<file path="src/rtl/mux_4_pkg.sv">
// Select-code constants shared by the mux_4 datapath selector and its users.
// The encodings match the operand ports a..d in order.
package mux_4_pkg;

    localparam logic [1:0] SEL_A = 2'b00;
    localparam logic [1:0] SEL_B = 2'b01;
    localparam logic [1:0] SEL_C = 2'b10;
    localparam logic [1:0] SEL_D = 2'b11;

endpackage

</file>
<file path="src/rtl/mux_4_comb.sv">
// Purely combinational 4:1 selector, full width, no arithmetic on the operands.
// An unknown select drives an unknown result rather than silently picking an operand.
module mux_4_comb
    import mux_4_pkg::*;
#(
    parameter int WIDTH = 32
) (
    input  logic [WIDTH-1:0] a,
    input  logic [WIDTH-1:0] b,
    input  logic [WIDTH-1:0] c,
    input  logic [WIDTH-1:0] d,
    input  logic [1:0]       sel,
    output logic [WIDTH-1:0] y
);

    always_comb begin
        y = 'x;
        case (sel)
            SEL_A: y = a;
            SEL_B: y = b;
            SEL_C: y = c;
            SEL_D: y = d;
        endcase
    end

endmodule

</file>
<file path="src/rtl/mux_4.sv">
// Registered 4:1 data selector: y holds the operand chosen by sel one clock later.
// y is reloaded every cycle; rst clears it immediately without waiting for clk.
module mux_4 #(
    parameter int WIDTH = 32
) (
    input  logic             clk,
    input  logic             rst,
    input  logic [WIDTH-1:0] a,
    input  logic [WIDTH-1:0] b,
    input  logic [WIDTH-1:0] c,
    input  logic [WIDTH-1:0] d,
    input  logic [1:0]       sel,
    output logic [WIDTH-1:0] y
);

    logic [WIDTH-1:0] next;

    mux_4_comb #(
        .WIDTH(WIDTH)
    ) u_comb (
        .a  (a),
        .b  (b),
        .c  (c),
        .d  (d),
        .sel(sel),
        .y  (next)
    );

    always_ff @(posedge clk or posedge rst) begin
        if (rst) begin
            y <= '0;
        end else begin
            y <= next;
        end
    end

endmodule

</file>
<file path="config.mk">
export PLATFORM = asap7
export DESIGN_NAME = mux_4
export DESIGN_NICKNAME = d
export VERILOG_FILES = /design/src/rtl/mux_4_pkg.sv /design/src/rtl/mux_4_comb.sv /design/src/rtl/mux_4.sv
export SDC_FILE = /design/constraint.sdc
export NUM_CORES = 1
export LEC_CHECK = 0
export BUFFER_PORTS_ARGS = -buffer_cell BUFx3_ASAP7_75t_R
export CAP_MARGIN = 30
export CORE_MARGIN = 0.75
export CORE_UTILIZATION = 47
export CORNER = WC
export CTS_CLUSTER_DIAMETER = 20
export CTS_CLUSTER_SIZE = 20
export DETAILED_ROUTE_END_ITERATION = 16
export GPL_TIMING_DRIVEN = 0
export PLACE_DENSITY = 0.81
export SLEW_MARGIN = 30
export SYNTH_ARGS = -nofsm -noshare
export SYNTH_HDL_FRONTEND = slang
export SYNTH_SLANG_ARGS = --single-unit
export TNS_END_PERCENT = 50
</file>
<file path="constraint.sdc">
# times in ps, capacitances in fF
create_clock -name clk -period 250 [get_ports clk]
set_clock_uncertainty 5 [all_clocks]
set_input_delay 37.5 -clock clk [delete_from_list [all_inputs] [get_ports clk]]
set_output_delay 37.5 -clock clk [all_outputs]
set_load 0.5 [all_outputs]
</file>
---- After elaboration in Yosys (flattened, before gate mapping) ----
Index checks and enable logic that the tools add are counted.
storage, ports and cells
  input port bits ......................... 132
  word-level logic and storage cells ...... 6
  output and inout bits ................... 32
  register bits ........................... 32
cells by class
  reductions and logical operators ........ 1
  equal/unequal tests ..................... 3
  muxes and demuxes ....................... 1
operators with widths
  kind                                                                   number
  32-bit case mux with 4 select lines                                    1
  2-bit equality test, second input constant                             2
  2-bit by 1-bit equality test with 1-bit output, second input constant  1
  2-bit logical NOT                                                      1

---- Longest topological paths before layout ----
Gate-level depths: netlist of the first run.
  word-level depth ........................ 2
  depth in mapped cells ................... 5
  mapped depth without buffers ............ 3

---- Hierarchy ----
From an unflattened synthesis of the first run, not the netlist that was laid out.
second synthesis, totals
  cell total of the unflattened synthesis .. 311
  area total of the unflattened synthesis .. 38.025 um^2
by module, submodules not included
  module      instances  sequential area each (um^2)  cells an instance  area an instance (um^2)
  mux_4_comb  1          0.000                        245                23.445
  mux_4       1          12.131                       66                 14.580

---- Worst setup path before layout of the first run ----
OpenSTA, ideal clock, no wires.
  kind .................................... input port to flip-flop
  start point ............................. input sel[1]
  end point ............................... register y[10]
  setup time .............................. 35.0 ps
  buffers on the path ..................... 2
  data required time ...................... 210.0 ps
  arrival ................................. 179.4 ps
  stages .................................. 4
  slack ................................... 30.6 ps
  path through ............................ BUFx12f -> BUFx2 -> OA211x2 -> NOR2x2
on the way
  cells in the longest elaborated chain, start to end .. 2
  elaborated cells between the ends (all ways) .. 5
  classes of those cells .................. eq/ne: 3; mux: 1; reduce/logical: 1
RTL lines
  item                                               RTL line          RTL
  start: declaration                                 mux_4.sv:12       input logic [1:0] sel,
  2-bit equality test, or another cell as far along  mux_4_comb.sv:18  case (sel)
  32-bit case mux with 4 select lines (*)            mux_4_comb.sv:18
  net next[10]                                       mux_4.sv:16       logic [WIDTH-1:0] next;
  end signal: assignment                             mux_4.sv:33       y <= next;
  end: declaration                                   mux_4.sv:13       output logic [WIDTH-1:0] y
The timed path passes the listed nets; every way through them passes the cells marked *.

---- Final worst setup path of the first run ----
  start point ............................. register y[27]
  end point ............................... output y[27]
No word-level cell between the ends.

==> impl_metrics.tcl, run 1 <==
set metrics [dict create \
    run_status "finished, violations left" \
    violations "negative setup slack" \
    peakVddDrop_v 0.00223 \
    final_critical_path_setup_slack_ps -8.80 \
    post_synth_instance_area_um2 37.1 \
    relSlewSlack 0.820 \
    clockBufferDepth 2 \
    cts.root.buffer_cell "BUFx2" \
    synth_seq_area_share 0.327 \
    placement.io_buffers 162 \
    antenna_cells 0 \
    grt_start_max_net_pins 15 \
    rsz0062_at_grt "true" \
    layout.cells.most_common_list "162 x BUFx3, 96 x INVx1, 64 x NAND2x1, 64 x OA211x2" \
    cp_data_arrival_time_ps 216 \
    drc 0 \
    crit_type "reg -> out" \
    placeableCoreArea_um2 76.5 \
    synth_area_per_cell_um2 0.119 \
    m2_layer_wirelength_in_the_final_routing_um 289 \
    wirelength_um 909 \
    final.min_clock_period_ps 259 \
    layout.cell_area.non_filler_um2 55.7 \
    final-hold-violation-count 0 \
    placedInstanceArea_um2 54.8 \
    die_area_um2 108 \
    final_layout_size_suffix_gt1_frac 0.568 \
    netlist_top_cells_area "DFFASRHQNx1 33%, OA211x2 20%, NAND2x1 15%" \
    grt_overflow 0 \
    area_growth_from_synthesis_to_final_layout_pct 50.4 \
    global_route_wire_length_before_repair_mm 1.46 \
    share_clk_of_total_power 0.216 \
    tritoncts_num_sinks 32 \
    final_net_count 649 \
    antenna_left 0 \
    largest_register_ff_count 32 \
    effective_utilization_at_floorplan 0.484 \
    rows 32 \
    firstDrtPassIters 6 \
    p_total_mw 0.327 \
    worstPathMaxFanout 1 \
    worstSetupEndpointType "primary output" \
    postSynthCellCount 311 \
    routedWlPerCell_um 1.56 \
    setup_viol_count_final 32 \
    crit_required_ps 208 \
    grt_pass1_vias 3407 \
    worst-slew-pin-transition_ps 57.6 \
    chipWidth_um 10.4 \
    switchingPower_mw 0.0980 \
    h-tree-depth 2 \
    routed-wl-m3_um 439 \
    ctsResizeCount 0 \
    comb_power_share 0.434 \
    io_pins 164 \
    p_leak_nw 580 \
    m4_length_um 90 \
    hp-class "in -> reg" \
    yosys.area.top_type_share 0.327 \
    min_path_cells 4 \
    synth_cell_type_count 10 \
    cts_buffers 5 \
    finalWeightedCongestion 0.576 \
    setup.worst_path.start_class "flip-flop" \
    detail_route.iter0.violations 64 \
    power.sequential.fraction 0.350 \
    switching_share 0.300 \
    tritoncts "done" \
    cap_viol_max_count 0 \
    hpwlAfterDp_um 764 \
    cell_internal_pwr_mw 0.228 \
    avgViaCountPerCell 5.60 \
    final_common_cell "BUFx3" \
    clkTransAtPathRegs_ps 48 \
    max_flop_register "y" \
    powerDensity_mw_per_mm2 5870 \
    ys_warn_count 1 \
    largest_registers "y x32" \
    netlist.top_cell.by_area "DFFASRHQNx1" \
    route.vias.total 3260 \
    post_route_clock_period_utilization 1.04 \
    global_route.usage.total 0.106 \
    maxSlewViolCount 0 \
    dieHeight_um 10.4 \
    ys_seq_elements 32 \
    fmax_mhz 3860 \
]
cell usage after synthesis:
| master | n |
|---|---|
| NAND2x1 | 64 |
| NOR2x2 | 32 |
| BUFx12f | 7 |
| INVx2 | 1 |
| BUFx6f | 1 |
| DFFASRHQNx1 | 32 |
| TIEHIx1 | 1 |
| OA211x2 | 64 |
| BUFx2 | 12 |
| INVx1 | 97 |
worst max-delay path, cell delays in order (launching register included):
cell	delay, ps
DFFASRHQNx1	95
INVx1	18
BUFx3	26
through the flow:
stage	instances	worst slack, ps	util	hold slack [ps]	setup TNS, ps
detailed placement	570	-6.35	0.716	46.5	-155
floorplan	342	30.6	-	59.8	0
global route	582	-20.0	0.728	0.413	-507
CTS	581	-11.4	0.728	2.99	-213
global placement	568	-4.28	0.712	90.6	-92.8
finish	582	-8.80	0.728	4.49	-119
what timing repair did:
item | 4_1_cts | 5_1_grt
setup buffers | 0 | 0
hold buffers | 3 | 1
endpoints found under the hold margin | 8 | 1
endpoints found under the setup margin | 32 | 32
area by class of cell:
cell class	instances	area, µm²
Clock buffer	8	0.685
Tap cell	64	1.87
Multi-Input combinational cell	160	17.7
Sequential cell	32	12.1
Tie cell	32	1.40
Timing Repair Buffer	168	14.8
Fill cell	468	20.8
Inverter	98	4.32
Buffer	20	2.86
path summary, 6_finish.rpt:
check,end,from
setup / recovery,y[27],y[27]
hold / removal,y[28],b[28]
max in group asynchronous,y[5],rst
min in group asynchronous,y[19],rst
layer usage:
layer  global-route usage  vias up
M7                      0        -
M6                      0        0
M5                 0.0621        2
M4                 0.0335      109
M3                  0.217      238
M2                  0.205     1590
M1                      -     1321
power groups by stage:
stage               logic (mW)  registers [mW]  clock network (mW)
floorplan               0.0772           0.117                   0
global placement         0.139           0.117                   0
global route             0.149           0.115              0.0759
detailed placement       0.141           0.117                   0
finish                   0.142           0.114              0.0707
CTS                      0.142           0.114              0.0723
cell families (layout without fill, tap and decap cells):
kind of cell,Yosys count,after routing,synth area share
buf+inv,118,294,0.193
simple gates,96,96,0.277
compound gates,64,64,0.201
flops,32,32,0.327
other cells,1,32,0.00118
(Power assumes the default switching activity.)
==> run 2, diff against run 1 <==
--- a/config.mk
+++ b/config.mk
@@ -15,7 +15,8 @@
 export DETAILED_ROUTE_END_ITERATION = 16
 export GPL_TIMING_DRIVEN = 0
 export PLACE_DENSITY = 0.81
-export SLEW_MARGIN = 30
+export SETUP_SLACK_MARGIN = 2.0
+export SLEW_MARGIN = 20
 export SYNTH_ARGS = -nofsm -noshare
 export SYNTH_HDL_FRONTEND = slang
 export SYNTH_SLANG_ARGS = --single-unit
==> constraint.sdc (replaced) <==
# times in ps, capacitances in fF
create_clock -name clk -period 250 [get_ports clk]
set_clock_uncertainty 5 [all_clocks]
set_input_delay 50 -clock clk [delete_from_list [all_inputs] [get_ports clk]]
set_output_delay 50 -clock clk [all_outputs]
set_load 0.5 [all_outputs]
==> impl_metrics.tcl, run 2 (same netlist as run 1, synthesis figures left out) <==
set metrics [dict create \
    tns_ps -441 \
    max_flop_register "y" \
    final-hold-violation-count 0 \
    p_leak_nw 576 \
    routedWlPerCell_um 1.56 \
    dieHeight_um 10.4 \
    violations "negative setup slack" \
    effective_utilization_at_floorplan 0.484 \
    die_area_um2 108 \
    tritoncts "done" \
    worstSetupEndpointType "primary output" \
    crit_required_ps 195 \
    layout.cells.most_common_list "162 x BUFx3, 96 x INVx1, 64 x NAND2x1, 64 x OA211x2" \
    postCtsSetupRepairBufs 0 \
    clkTransAtPathRegs_ps 44 \
    final_net_count 646 \
    largest_registers "y x32" \
    area_growth_from_synthesis_to_final_layout_pct 49.4 \
    chipWidth_um 10.4 \
    drc 0 \
    placement.io_buffers 162 \
    holdCritStartpoint "sel[0]" \
    global_route.usage.total 0.105 \
    routed-wl-m3_um 433 \
    relSlewSlack 0.826 \
    finalWeightedCongestion 0.576 \
    setup.worst_path.start_class "flip-flop" \
    cap_viol_max_count 0 \
    worst-slew-pin-transition_ps 55.5 \
    grt_start_max_net_pins 18 \
    wirelength_um 898 \
    m4_length_um 94 \
    grt_pass1_vias 3371 \
    fillerInstances 459 \
    global_route_wire_length_before_repair_mm 1.45 \
    final.min_clock_period_ps 268 \
    final_critical_path_setup_slack_ps -18.1 \
    placeableCoreArea_um2 76.5 \
    whs_endpoint "y[0]" \
    h-tree-depth 2 \
    antenna_left 0 \
    tritoncts_num_sinks 32 \
    ctsResizeCount 0 \
    route.vias.total 3202 \
    rsz0062_at_grt "true" \
    post_route_clock_period_utilization 1.07 \
    antenna_cells 0 \
    min_path_cells 3 \
    clockBufferDepth 2 \
    largest_register_ff_count 32 \
    detail_route.iter0.violations 50 \
    rows 32 \
    firstDrtPassIters 3 \
    final_common_cell "BUFx3" \
    run_status "finished, violations left" \
    powerDensity_mw_per_mm2 5560 \
    finalCoreUtilization 0.724 \
    cts.root.buffer_cell "BUFx2" \
    m2_layer_wirelength_in_the_final_routing_um 276 \
    fmax_mhz 3730 \
    avgViaCountPerCell 5.56 \
    cp_data_arrival_time_ps 213 \
    worstPathMaxFanout 1 \
    setup_viol_count_final 32 \
    io_pins 164 \
    maxSlewViolCount 0 \
    crit_type "reg -> out" \
    hp-class "in -> reg" \
    peakVddDrop_v 0.00203 \
    grt_overflow 0 \
    hpwlAfterDp_um 761 \
    final_layout_size_suffix_gt1_frac 0.563 \
    cts_buffers 5 \
]
==> run 2: final cells by class <==
cell class	instances	area [µm²]	area share
multi-input cells	160	17.7	0.320
repair buffers	165	14.7	0.266
flip-flops and latches	32	12.1	0.219
inverters	98	4.32	0.0779
plain buffers	20	2.86	0.0516
well taps	64	1.87	0.0337
tie cells	32	1.40	0.0253
clock buffers	5	0.365	0.00658
==> run 2: repair_timing <==
| item | in CTS | in global routing |
|---|---|---|
| hold buffers | 1 | 0 |
| pin swaps | 0 | 0 |
| endpoints found under the hold margin | 15 | 0 |
| endpoints found under the setup margin | 32 | 32 |
==> run 2: report_power, final <==
part	switching (mW)	internal (mW)	total (mW)
registers	0.00319	0.111	0.114
logic	0.0561	0.0852	0.142
clock network	0.0355	0.0161	0.0516
total	0.0948	0.212	0.308
==> run 2: worst max-delay path: stages (launching register included) <==
cell and delay [ps]:
DFFASRHQNx1 93, INVx1 19, BUFx3 26
==> run 2: stage by stage <==
step / std cells / worst slack (ps) / power [mW] / hold slack [ps] / area, µm²
after global placement: 568 / -16.8 / 0.256 / 103 / 54.5
after CTS: 576 / -21.5 / 0.310 / 14.3 / 55.4
after floorplan: 342 / 18.1 / 0.194 / 72.3 / 38.4
after detailed placement: 570 / -19.8 / 0.260 / 81.1 / 54.9
final: 576 / -18.1 / 0.308 / 15.3 / 55.4
after global routing: 576 / -30.7 / 0.320 / 9.78 / 55.4
==> run 2: how the worst max path moves through the flow <==
stage	cells past startpoint	startpoint	slack [ps]	endpoint
after floorplan	4	sel[1]	18	y[10]
final	2	y[1]	-18	y[1]
after global placement	5	sel[0]	-17	y[3]
after CTS	2	y[2]	-22	y[2]
after global routing	2	y[10]	-31	y[10]
after detailed placement	5	sel[0]	-20	y[14]
==> run 2: routing by layer <==
metal | track usage | share of wire | up-vias
M7 | 0 | 0 | -
M6 | 0 | 0 | 0
M5 | 0.0629 | 0.10 | 0
M4 | 0.0372 | 0.10 | 110
M3 | 0.216 | 0.48 | 234
M2 | 0.196 | 0.31 | 1546
M1 | - | - | 1312
